<file path="src/rtl/ram_arb_pkg.sv">
// Shared types for the RAM port arbiter: FSM state encoding and owner identifiers.
package ram_arb_pkg;

  typedef enum logic [1:0] {
    IDLE   = 2'b00,
    ACCESS = 2'b01,
    DONE   = 2'b10
  } state_t;

  localparam logic OWN_CPU = 1'b0;
  localparam logic OWN_DBG = 1'b1;

endpackage

</file>
<file path="src/rtl/ram_arb_starve_ctr.sv">
// Saturating count of CPU grants made while debug waits; sat flags that debug must win next.
// Registered count, sat is combinational from it; clr has priority over inc.
module ram_arb_starve_ctr #(
  parameter int MAX = 4
) (
  input  logic clk,
  input  logic rst_n,
  input  logic inc,
  input  logic clr,
  output logic sat
);

  logic [3:0] cnt;

  always_ff @(posedge clk or negedge rst_n) begin
    if (!rst_n) begin
      cnt <= '0;
    end else if (clr) begin
      cnt <= '0;
    end else if (inc && (cnt != 4'(MAX))) begin
      cnt <= cnt + 4'd1;
    end
  end

  assign sat = (cnt == 4'(MAX));

endmodule

</file>
<file path="src/rtl/ram_port_arbiter.sv">
// Arbitrates one single-port RAM between CPU and debug; write done 2 cycles after grant, read RAM_LAT+1.
// The losing/waiting CPU is held by cpu_stall; debug is forced through after STARVE_MAX CPU wins.
module ram_port_arbiter
  import ram_arb_pkg::*;
#(
  parameter int ADDR_W     = 8,
  parameter int DATA_W     = 16,
  parameter int RAM_LAT    = 1,
  parameter int STARVE_MAX = 4
) (
  input  logic              clk,
  input  logic              Reset_in,
  input  logic              cpu_req,
  input  logic              cpu_we,
  input  logic [ADDR_W-1:0] cpu_addr,
  input  logic [DATA_W-1:0] cpu_wdata,
  output logic [DATA_W-1:0] cpu_rdata,
  output logic              cpu_done,
  output logic              cpu_stall,
  input  logic              dbg_req,
  input  logic              dbg_we,
  input  logic [ADDR_W-1:0] dbg_addr,
  input  logic [DATA_W-1:0] dbg_wdata,
  output logic [DATA_W-1:0] dbg_rdata,
  output logic              dbg_done,
  output logic [ADDR_W-1:0] ram_addr,
  output logic [DATA_W-1:0] ram_wdata,
  output logic              ram_rd,
  output logic              ram_wr,
  input  logic [DATA_W-1:0] ram_rdata,
  output logic [2:0]        Stat_tst_out
);

  state_t            state, state_nxt;
  logic              owner;
  logic              we_q;
  logic [ADDR_W-1:0] addr_q;
  logic [DATA_W-1:0] wdata_q;
  logic [DATA_W-1:0] cpu_rdata_q, dbg_rdata_q;
  logic [1:0]        lat_cnt;
  logic              grant, grant_dbg, lat_last, starve_sat;

  assign grant     = (state == IDLE) && (cpu_req || dbg_req);
  assign grant_dbg = dbg_req && (!cpu_req || starve_sat);
  assign lat_last  = (lat_cnt == 2'(RAM_LAT - 1));

  always_ff @(posedge clk or negedge Reset_in) begin
    if (!Reset_in) begin
      state <= IDLE;
    end else begin
      state <= state_nxt;
    end
  end

  always_comb begin
    state_nxt = state;
    case (state)
      IDLE:    if (cpu_req || dbg_req) state_nxt = ACCESS;
      ACCESS:  if (we_q || lat_last) state_nxt = DONE;
      DONE:    state_nxt = IDLE;
      default: state_nxt = IDLE;
    endcase
  end

  // Request inputs are only sampled on the grant edge; later changes cannot disturb the access.
  always_ff @(posedge clk or negedge Reset_in) begin
    if (!Reset_in) begin
      owner       <= OWN_CPU;
      we_q        <= 1'b0;
      addr_q      <= '0;
      wdata_q     <= '0;
      lat_cnt     <= '0;
      cpu_rdata_q <= '0;
      dbg_rdata_q <= '0;
    end else if (grant) begin
      owner   <= grant_dbg ? OWN_DBG : OWN_CPU;
      we_q    <= grant_dbg ? dbg_we : cpu_we;
      addr_q  <= grant_dbg ? dbg_addr : cpu_addr;
      wdata_q <= grant_dbg ? dbg_wdata : cpu_wdata;
      lat_cnt <= '0;
    end else if ((state == ACCESS) && !we_q) begin
      lat_cnt <= lat_cnt + 2'd1;
      if (lat_last) begin
        if (owner == OWN_DBG) dbg_rdata_q <= ram_rdata;
        else                  cpu_rdata_q <= ram_rdata;
      end
    end
  end

  ram_arb_starve_ctr #(
    .MAX(STARVE_MAX)
  ) u_starve (
    .clk  (clk),
    .rst_n(Reset_in),
    .inc  (grant && !grant_dbg && dbg_req),
    .clr  ((grant && grant_dbg) || ((state == IDLE) && !dbg_req)),
    .sat  (starve_sat)
  );

  assign ram_addr     = addr_q;
  assign ram_wdata    = wdata_q;
  assign ram_rd       = (state == ACCESS) && !we_q;
  assign ram_wr       = (state == ACCESS) && we_q;
  assign cpu_done     = (state == DONE) && (owner == OWN_CPU);
  assign dbg_done     = (state == DONE) && (owner == OWN_DBG);
  assign cpu_stall    = cpu_req && !cpu_done;
  assign cpu_rdata    = cpu_rdata_q;
  assign dbg_rdata    = dbg_rdata_q;
  assign Stat_tst_out = {owner, state};

endmodule

</file>
<file path="config.mk">
export PLATFORM = ihp-sg13g2
export DESIGN_NAME = ram_port_arbiter
export DESIGN_NICKNAME = d
export VERILOG_FILES = /design/src/rtl/ram_arb_pkg.sv /design/src/rtl/ram_arb_starve_ctr.sv /design/src/rtl/ram_port_arbiter.sv
export SDC_FILE = /design/constraint.sdc
export NUM_CORES = 1
export LEC_CHECK = 0
export ABC_AREA = 1
export BUFFER_PORTS_ARGS = -buffer_cell sg13g2_buf_2
export CAP_MARGIN = 40
export CELL_PAD_IN_SITES_DETAIL_PLACEMENT = 1
export CELL_PAD_IN_SITES_GLOBAL_PLACEMENT = 1
export CORE_MARGIN = 17
export CORE_UTILIZATION = 38
export CTS_CLUSTER_SIZE = 8
export DETAILED_ROUTE_END_ITERATION = 12
export GPL_TIMING_DRIVEN = 0
export PLACE_DENSITY = 0.84
export REMOVE_ABC_BUFFERS = 1
export SETUP_SLACK_MARGIN = 0.02
export SLEW_MARGIN = 5
export SYNTH_ARGS = -nofsm -noshare
export SYNTH_HDL_FRONTEND = slang
export SYNTH_SLANG_ARGS = --single-unit
</file>
<file path="constraint.sdc">
create_clock -name clk -period 1.1 [get_ports clk]
set_clock_uncertainty 0.1 [all_clocks]
set_input_delay 0.11 -clock clk [delete_from_list [all_inputs] [get_ports clk]]
set_output_delay 0.11 -clock clk [all_outputs]
set_load 0.01 [all_outputs]
</file>
# After elaboration in Yosys (flattened, before gate mapping)
# Index checks and enable logic that the tools add are counted.
# classes
add_sub_neg	2
multipliers	0
n_div	0
order_cmp	0
eq_ne	6
shift	0
mux	11
bitwise	2
n_reduce_logical	28
# op_table
cell	count
$mux W16	1
$logic_and A1 B1 Y1	12
$mux W2	4
$mux W4	2
$mux W8	1
$reduce_and A4 Y1	2
$logic_not A1 Y1	5
$add A4 B1 Y4 const B	1
$eq A4 B3 Y1 const B	1
$logic_not A2 Y1	2
$logic_or A1 B1 Y1	4
$ne A4 B3 Y1 const B	1
$pmux W2 S2	1
$reduce_bool A2 Y1	2
$add A2 B1 Y2 const B	1
$eq A2 B1 Y1 const B	1
$eq A2 B2 Y1 const B	1
$mux W1	2
$ne A2 B1 Y1 const B	1
$ne A2 B2 Y1 const B	1
$not A1 Y1	2
$reduce_and A2 Y1	1
# word_totals
ff_bits	66
latchBits	0
ram_bits	0
mem_bits_ro	0
out_inout_bits	64
wordCells	58
n_memories	0

# Logic depth before layout (Yosys ltp)
# Gate-level depths: netlist of run 1.
# depth
word_depth	9
ltp_mapped	9
ltp_nobuf	8

# By module
# A second synthesis of run 1 with hierarchy kept.
# unflattened
hier_cells	396
hier_area_um2	5940.3
# by_module_without_submodules
mod	instances	cells_each	area_each_um2
ram_port_arbiter	1	375	5582.9
ram_arb_starve_ctr	1	21	357.4

# Worst setup path after synthesis of run 1
# No wires, ideal clock.
# synth_timing
kind	flip-flop to flip-flop
from	register state[0]
to	register cpu_rdata_q[10], in the netlist cpu_rdata[10]
setup_time_ns	0.126
t_arrival_ns	0.842
setup_slack_ns	0.031
path_stages_with_launch	7
path_buffers	2
synth_period_minus_slack_ns	1.069
path_cell_list	dfrbpq_1 -> nand3_1 -> inv_2 -> nand4_1 -> buf_4 -> buf_8 -> o21ai_1
# synth_between
word_cells_on_any_way	6
cone_classes	eq/ne (1); bitwise (1); reduce/logical (4)
# synth_lines
element	line_no	rtl
from (decl)	ram_port_arbiter.sv:34	state_t state, state_nxt;
from (signal assigned)	ram_port_arbiter.sv:51	state <= state_nxt;
$eq A2 B1 Y1	--	
$logic_and A1 B1 Y1	--	
net ram_rd	ram_port_arbiter.sv:28	output logic ram_rd,
$reduce_and A4 Y1 (no line)	--	
to (signal assigned)	ram_port_arbiter.sv:85	else cpu_rdata_q <= ram_rdata;
to (decl)	ram_port_arbiter.sv:39	logic [DATA_W-1:0] cpu_rdata_q, dbg_rdata_q;
# The timed path passes the listed nets, and every way through them passes these cells.
# A chain may end at the register's enable or synchronous reset.

# Worst setup path in the final report of run 1
# layout_timing
from	register u_starve.cnt[2]
to	register addr_q[4], in the netlist ram_addr[4]
# layout_between
elab_chain_cells	4
# layout_rtl
element	line_no	rtl
from (decl)	ram_arb_starve_ctr.sv:13	logic [3:0] cnt;
from (signal assigned)	ram_arb_starve_ctr.sv:21	cnt <= cnt + 4'd1;
$eq A4 B3 Y1	ram_arb_starve_ctr.sv:25	assign sat = (cnt == 4'(MAX));
$logic_or A1 B1 Y1	ram_port_arbiter.sv:44	assign grant_dbg = dbg_req && (!cpu_req || starve_sat);
$logic_and A1 B1 Y1	ram_port_arbiter.sv:44	
$mux W8	ram_port_arbiter.sv:78	addr_q <= grant_dbg ? dbg_addr : cpu_addr;
to (signal assigned)	ram_port_arbiter.sv:78	
to (decl)	ram_port_arbiter.sv:37	logic [ADDR_W-1:0] addr_q;
# Every way passes these cells.

==> results.md, run 1 <==
* Status: finished with violations
* Failing checks: fanout limit, setup timing
* Final nets at 741
* Max-slew headroom at 89.7%
* Syn Area/Cell at 14.9 um^2
* Area Overhead vs Synth at 69.0%
* DR vias at 3813
* CTS H-tree lvls at 4
* Crit path time final at 1.20 ns
* Initial Utilization at 39.0%
* Die W at 158 um
* Final period utilization at 109%
* P per Cell Area at 1160 mW/mm^2
* Synth cell count leaders: 111 x nand2_1, 71 x inv_1, 66 x dfrbpq_1, 52 x nand3_1, 35 x o21ai_1
* CP Class: reg -> reg
* ANT nets after route at 0
* Worst hold margin at 0.0694 ns
* Vias in the first global route at 3824
* Sequential share of the synthesized area at 55.7%
* Core area at 0.0149 mm^2
* Max Buffers Root-to-Sink at 2
* Die height at 158 um
* Yosys top cell by area: dfrbpq_1
* Max Fclk at 0.831 GHz
* All-layer global routing usage at 11.0%
* Crit path launch type: flip-flop
* CP arrival at 1.32 ns
* Post-Layout Inst Area at 0.00981 mm^2
* Final WL at 21000 um
* TAP cells at 0
* Ranking of synthesized cells by area: dfrbpq_1 56%, nand2_1 14%, nand3_1 8.1%, inv_1 6.7%, o21ai_1 5.5%
* Leak Pwr at 330 nW
* Max VDD drop at 29.1 mV
* Post-route setup slack at -0.104 ns
* Root Driver: buf_4
* CP endpoint kind: flip-flop
* Worst skew pair latency at 0.33 ns
* Unrepaired setup endpoints after global routing: true
* Endpoints failing hold at 0
* PortBufs at 133
* DP HPWL at 12000 um
* Clock transition at the registers of the reported paths at 0.03 ns
* GP Congestion at 0.567
* Final setup fails at 54
* Setup TNS at -2.00 ns
* Die area at 0.0248 mm^2
* Post-synthesis cell type count at 20
* CP required at 1.21 ns
* Most common cell in the netlist: nand2_1
* Crit path max fanout at 8
* Antenna violations before repair at 0
* Yosys warnings at 1
* Pins over their fanout limit at 1
* Post-layout power at 11.4 mW
* Total gr overflow at 0
* Syn Inst Count at 390
* CTS tree: built
* Util after Layout at 66.0%
* Cell count after placement at 542
* Global-route wire length before repair at 29700 um
* Post-Layout Cell Count at 683
* Setup Slack @ Placement at -0.483 ns
* Initial drt markers at 210
* Yosys reg bits at 66
* Num CTS Buffers at 17
* DRT Pass-1 Iters at 4
* Fillers at 996
* Cell Area, Synth at 0.00580 mm^2
* DR WL/cell at 30.7 um
* Main synth FF type: dfrbpq_1
* Final-report max-slew violation count at 0
* Worst hold path type: in -> async
* Clk sinks at 66
* DR vias/cell at 5.58
* Slew @ Worst Pin at 0.259 ns
* Placed instance area at 0.00701 mm^2
* Fraction of layout cells with a size suffix above 1 at 36.7%
* Top Ports at 134
* Share of the synthesized area in the top cell type at 55.7%
* Drc violations at 0
* Max cap viols at 0
* Largest net degree at the start of global routing at 17
* Row count at 32
* Antenna cell count at 0
[worst max-delay path: stages (launching register included)]
cell,delay (ns)
dfrbpq_2,0.20
inv_4,0.03
nor2_2,0.05
nand2_2,0.05
nand2_2,0.06
buf_8,0.08
nand2_2,0.10
buf_8,0.12
buf_16,0.08
buf_1,0.07
nand2_2,0.03
nand3_1,0.09
nand2_1,0.04
[metal layers]
| layer | vias up | track usage, % | part of all wire [%] | wire [um] |
|---|---|---|---|---|
| Metal5 | - | 0 | 0.033 | 7 |
| Metal4 | 2 | 0.331 | 3.2 | 670 |
| Metal3 | 109 | 15.3 | 40 | 8370 |
| Metal2 | 1864 | 29.9 | 57 | 11900 |
| Metal1 | 1838 | - | - | - |
[registers in the layout (all words and copies together) (netlist names)]
name	cells
ram_wdata	16
lat_cnt	2
cpu_rdata	16
we_q	1
state	2
ram_addr	8
dbg_rdata	16
u_starve.cnt	4
owner	1
[worst paths after layout]
kind	end	cells past startpoint	from	slack [ns]
hold / removal	ram_wdata[9]	2	Reset_in	0.07
min in group clk	lat_cnt[0]	5	cpu_req	0.13
hold reg to reg	dbg_rdata[1]	2	dbg_rdata[1]	0.19
max in group asynchronous	cpu_rdata[2]	4	Reset_in	0.30
setup reg to reg	ram_addr[4]	12	u_starve.cnt[2]	-0.10
setup / recovery	ram_addr[4]	12	u_starve.cnt[2]	-0.10
[cell usage in the layout, fill, tap and decap left out, types with 2 or more instances in the layout]
master | synthesis | routed
buf_2 | 8 | 141
inv_1 | 71 | 83
nand2_1 | 111 | 77
dlygate4sd3_1 | 0 | 66
dfrbpq_1 | 66 | 59
nand3_1 | 52 | 52
buf_1 | 4 | 43
buf_8 | 6 | 37
nand2_2 | 2 | 36
o21ai_1 | 35 | 35
buf_16 | 0 | 9
dfrbpq_2 | 0 | 7
nor2_2 | 0 | 6
nor2_1 | 11 | 5
nor3_1 | 6 | 4
buf_4 | 3 | 4
inv_4 | 2 | 3
inv_2 | 2 | 2
nand4_1 | 2 | 2
a21oi_2 | 0 | 2
nor3_2 | 0 | 2
a21oi_1 | 4 | 2
[final cells by class]
type,count,area [um^2],share of cell area [%]
repair buffers,283,3620,36.9
flip-flops and latches,66,3250,33.1
clock buffers,17,392,4.00
clock inverters,14,76.2,0.777
multi-input cells,228,2030,20.7
inverters,75,441,4.50
[timing repair]
item	in CTS	in global routing
setup buffers	31	24
endpoints found under the hold margin	57	2
hold buffers	65	1
resized for setup	87	66
endpoints found under the setup margin	66	69
pin swaps	8	24
[cell families after synthesis]
family          count (synthesis)  synth area share, %
flops                          66                 55.7
simple gates                  188                 25.7
compound gates                 39                 6.10
xor+xnor                        1                0.250
buf+inv                        96                 12.2
[report_power, final]
part	switching (mW)	total, mW	internal (mW)
clock network	0.752	1.89	1.13
logic	2.07	4.21	2.14
registers	0.469	5.32	4.86
No activity file was read; power rests on OpenSTA's default activity.
==> inputs of run 2 (changes only) <==
==> constraint.sdc (replaced) <==
create_clock -name clk -period 1.1 [get_ports clk]
set_clock_uncertainty 0.1 [all_clocks]
set_input_delay 0 -clock clk [delete_from_list [all_inputs] [get_ports clk]]
set_output_delay 0 -clock clk [all_outputs]
set_load 0.01 [all_outputs]
==> run 2 against run 1 <==
Effect of this change:
- the flow still finishes with violations (fanout limit, setup timing)
- register-to-register slack hardly changed
- sequential share of layout area is 0.055 points lower
- flip-flop and latch count stayed put
- non-clock buffer count stayed put
- combinational power is 2% higher
- utilization is 0.11 points higher
- cell count stayed put
- highest routed layer is now Metal4
==> results.md, run 2 (same netlist as run 1, synthesis figures left out) <==
* Vias in the first global route at 3827
* Util after Layout at 66.1%
* PortBufs at 133
* Max VDD drop at 20.7 mV
* Failing checks: fanout limit, setup timing
* Num CTS Buffers at 17
* CTS tree: built
* Status: finished with violations
* Top Ports at 134
* Unrepaired setup endpoints after global routing: true
* Crit path max fanout at 7
* CTS H-tree lvls at 4
* Drc violations at 0
* DRT Pass-1 Iters at 4
* Max-slew headroom at 90.0%
* Die height at 158 um
* Final nets at 741
* Core area at 0.0149 mm^2
* Row count at 32
* DR vias at 3802
* CP required at 1.20 ns
* Initial Utilization at 39.0%
* Most common cell after layout, fill and taps aside: buf_2
* Die W at 158 um
* P per Cell Area at 1170 mW/mm^2
* ANT nets after route at 0
* Final period utilization at 109%
* Max Fclk at 0.832 GHz
* Max cap viols at 0
* Final-report max-slew violation count at 0
* Final WL at 21200 um
* Endpoints failing hold at 0
* TAP cells at 0
* DP HPWL at 12000 um
* Max Buffers Root-to-Sink at 2
* CP Class: reg -> reg
* DR vias/cell at 5.57
* Crit path launch type: flip-flop
* Slew @ Worst Pin at 0.252 ns
* Area Overhead vs Synth at 69.3%
* Worst hold path type: in -> reg
* Post-Layout Inst Area at 0.00982 mm^2
* Final setup fails at 47
* Initial drt markers at 212
* Leak Pwr at 331 nW
* Pins over their fanout limit at 1
* Setup TNS at -1.94 ns
* Clock transition at the registers of the reported paths at 0.04 ns
* Crit path time final at 1.20 ns
* Placed instance area at 0.00701 mm^2
* Largest net degree at the start of global routing at 17
* Clk sinks at 66
* Root Driver: buf_4
* Global-route wire length before repair at 29800 um
* DR WL/cell at 31.1 um
* CP endpoint kind: flip-flop
* Antenna cell count at 0
* All-layer global routing usage at 11.0%
* CP arrival at 1.30 ns
* GP Congestion at 0.567
* Post-route setup slack at -0.101 ns
* Die area at 0.0248 mm^2
* Worst skew pair latency at 0.33 ns
* Total gr overflow at 0
* Most frequent cells in the layout: 140 x buf_2, 83 x inv_1, 73 x nand2_1
* Fraction of layout cells with a size suffix above 1 at 37.3%
* Antenna violations before repair at 0
## run 2: changes by cell type in the layout (fill, tap and decap cells not counted)
cell / before / now
buf_8: 37 / 39
nand2_2: 36 / 40
nand2_1: 77 / 73
buf_2: 141 / 140
buf_1: 43 / 42
buf_16: 9 / 8
dlygate4sd3_1: 66 / 67
## run 2: timing repair
item,CTS,global route
pin swaps,8,20
gates resized for setup,87,74
setup buffers,31,24
endpoints found under the setup margin,64,82
hold endpoints to repair,64,2
hold buffers,66,1
## run 2: path summary, 6_finish.rpt
kind                              start      endpoint  slack, ns  cells after the start
max                            state[0]  cpu_rdata[4]      -0.10                      8
min                             dbg_req   ram_addr[6]       0.05                      5
max reg2reg                    state[0]  cpu_rdata[4]      -0.10                      8
min reg2reg                dbg_rdata[1]  dbg_rdata[1]       0.19                      2
max in group asynchronous      Reset_in  cpu_rdata[2]       0.10                      5
min in group asynchronous      Reset_in  ram_wdata[9]       0.35                      3
## run 2: worst max-delay path, cell delays in order (launching register included)
cell	delay (ns)
dfrbpq_2	0.22
nand3_1	0.13
inv_2	0.06
nand4_1	0.11
buf_2	0.14
buf_8	0.10
buf_2	0.08
nand2_1	0.05
o21ai_1	0.07
## run 2: through the flow
| step | worst slack, ns | total power [mW] | instances | hold WS, ns |
|---|---|---|---|---|
| floorplan | -0.705 | 6.49 | 369 | -0.0275 |
| global placement | -1.51 | 7.85 | 502 | 0.0926 |
| detailed placement | -0.483 | 8.05 | 542 | 0.0968 |
| CTS | -0.0479 | 10.6 | 665 | -0.244 |
| global route | -0.195 | 12.1 | 683 | 0.0545 |
| finish | -0.101 | 11.5 | 683 | 0.0503 |
## run 2: area by class of cell
class                           count  area (um^2)
Clock buffer                       17          392
Clock inverter                     14         76.2
Inverter                           75          441
Sequential cell                    66         3250
Timing Repair Buffer              283         3620
Multi-Input combinational cell    228         2050
Fill cell                         985         5040
## run 2: power breakdown
part / switching (mW) / total [mW] / internal [mW]
Sequential: 0.486 / 5.34 / 4.86
Combinational: 2.11 / 4.28 / 2.17
Clock: 0.751 / 1.88 / 1.13
## run 2: per-layer routing
| layer | track usage, % | vias up | routed length [um] |
|---|---|---|---|
| Metal3 | 15.5 | 117 | 8530 |
| Metal5 | 0 | - | 0 |
| Metal4 | 0.368 | 0 | 726 |
| Metal2 | 29.7 | 1849 | 12000 |
| Metal1 | - | 1836 | - |
==> inputs of run 3 (changes only) <==
CORE_ASPECT_RATIO = 0.6   (was default)
==> run 3 against run 2 <==
Effect of this change:
- the run still ends with fanout limit, setup timing unresolved
- critical path depth did not move
- design area rose by 1.5%
- sequential power barely moved
- critical endpoint is now cpu_rdata[13]
- highest routed layer is now Metal5
==> results.md, run 3 (same netlist as run 1, synthesis figures left out) <==
* Fraction of layout cells with a size suffix above 1 at 33.8%
* Max Fclk at 0.770 GHz
* Most common cell after layout, fill and taps aside: buf_2
* Max VDD drop at 21.2 mV
* Worst hold path type: in -> reg
* Top Ports at 134
* WL Metal2 at 13100 um
* ANT nets after route at 0
* Max cap viols at 0
* CTS H-tree lvls at 4
* Setup Slack @ Placement at -0.560 ns
* Initial Utilization at 40.3%
* Clock transition at the registers of the reported paths at 0.03 ns
* DRT Pass-1 Iters at 5
* Most frequent cells in the layout: 140 x buf_2, 98 x nand2_1, 83 x inv_1
* Num CTS Buffers at 17
* Core area at 0.0144 mm^2
* CTS tree: built
* Final WL at 22700 um
* Crit path max fanout at 4
* Global-route wire length before repair at 30800 um
* TAP cells at 0
* CP Class: reg -> reg
* Max Buffers Root-to-Sink at 2
* All-layer global routing usage at 11.2%
* Util after Layout at 69.2%
* Worst skew pair latency at 0.29 ns
* Setup TNS at -5.61 ns
* Unrepaired setup endpoints after global routing: true
* Largest net degree at the start of global routing at 17
* Endpoints failing hold at 0
* Initial drt markers at 301
* Die area at 0.0251 mm^2
* Post-layout power at 12.7 mW
* CP endpoint kind: flip-flop
* Failing checks: fanout limit, setup timing
* Metal3 WL at 8010 um
* DP HPWL at 12800 um
* GP Congestion at 0.548
* Pins over their fanout limit at 1
* Clk sinks at 66
* DR vias/cell at 5.76
* WL Metal4 at 1590 um
* DR WL/cell at 33.9 um
* CP required at 1.13 ns
* CP arrival at 1.33 ns
* Drc violations at 0
* Final period utilization at 118%
* Slew @ Worst Pin at 0.259 ns
* Total gr overflow at 0
* Final nets at 730
* Post-route setup slack at -0.199 ns
* Final-report max-slew violation count at 0
* Max-slew headroom at 89.7%
* PortBufs at 133
* Crit path time final at 1.30 ns
* Antenna violations before repair at 0
* Leak Pwr at 308 nW
* Root Driver: buf_8
* Area Overhead vs Synth at 71.8%
* Final setup fails at 60
* Row count at 24
* P per Cell Area at 1280 mW/mm^2
* DR vias at 3873
* Die height at 130 um
* Crit path launch type: flip-flop
* Antenna cell count at 0
* Status: finished with violations
* Vias in the first global route at 3891
* Die W at 194 um
==> run 3: critical path, stage by stage, from the launching register on <==
cell	delay (ns)
dfrbpq_2	0.20
inv_4	0.03
nand3_1	0.13
inv_2	0.07
nand4_1	0.14
buf_4	0.15
buf_16	0.09
buf_2	0.07
o21ai_1	0.15
==> run 3: power by group <==
part           switching [mW]  internal [mW]  total (mW)
Sequential              0.479           4.86        5.34
Combinational            2.16           2.05        4.21
Clock                   0.959           2.21        3.17
==> run 3: final cells by class <==
cell class              instances  area, um^2
clock buffers                  17         749
multi-input cells             228        1960
fillers                       901        4450
inverters                      75         437
clock inverters                14        76.2
repair buffers                272        3500
flip-flops and latches         66        3240
==> run 3: final timing paths <==
path	startpoint	endpoint	slack, ns	cells past startpoint
setup / recovery	state[1]	cpu_rdata[13]	-0.20	8
hold / removal	dbg_req	ram_addr[0]	0.09	5
setup reg to reg	state[1]	cpu_rdata[13]	-0.20	8
hold reg to reg	ram_addr[4]	ram_addr[4]	0.19	2
max in group asynchronous	Reset_in	cpu_rdata[6]	0.38	4
min in group asynchronous	Reset_in	dbg_rdata[13]	0.14	3
==> run 3: metrics by stage <==
stage                     std cells  instance area [um^2]  hold slack (ns)
after global routing            672                  9970           0.0930
after global placement          502                  6720           0.0887
after detailed placement        545                  7030           0.0991
after CTS                       666                  9480           -0.207
final                           672                  9970           0.0889
after floorplan                 369                  5520          -0.0275
==> run 3: what timing repair did <==
action	in CTS	in global routing
hold buffers	65	2
setup endpoints to repair	63	68
endpoints found under the hold margin	57	3
setup buffers	29	11
gates resized for setup	75	55
pin swaps	9	20
==> run 3: per-layer routing <==
layer | vias to the layer above | part of all wire, % | global-route usage, %
Metal5 | - | 0.026 | 0
Metal4 | 4 | 7.0 | 0.449
Metal3 | 179 | 35 | 15.2
Metal2 | 1879 | 58 | 30.8
Metal1 | 1811 | - | -
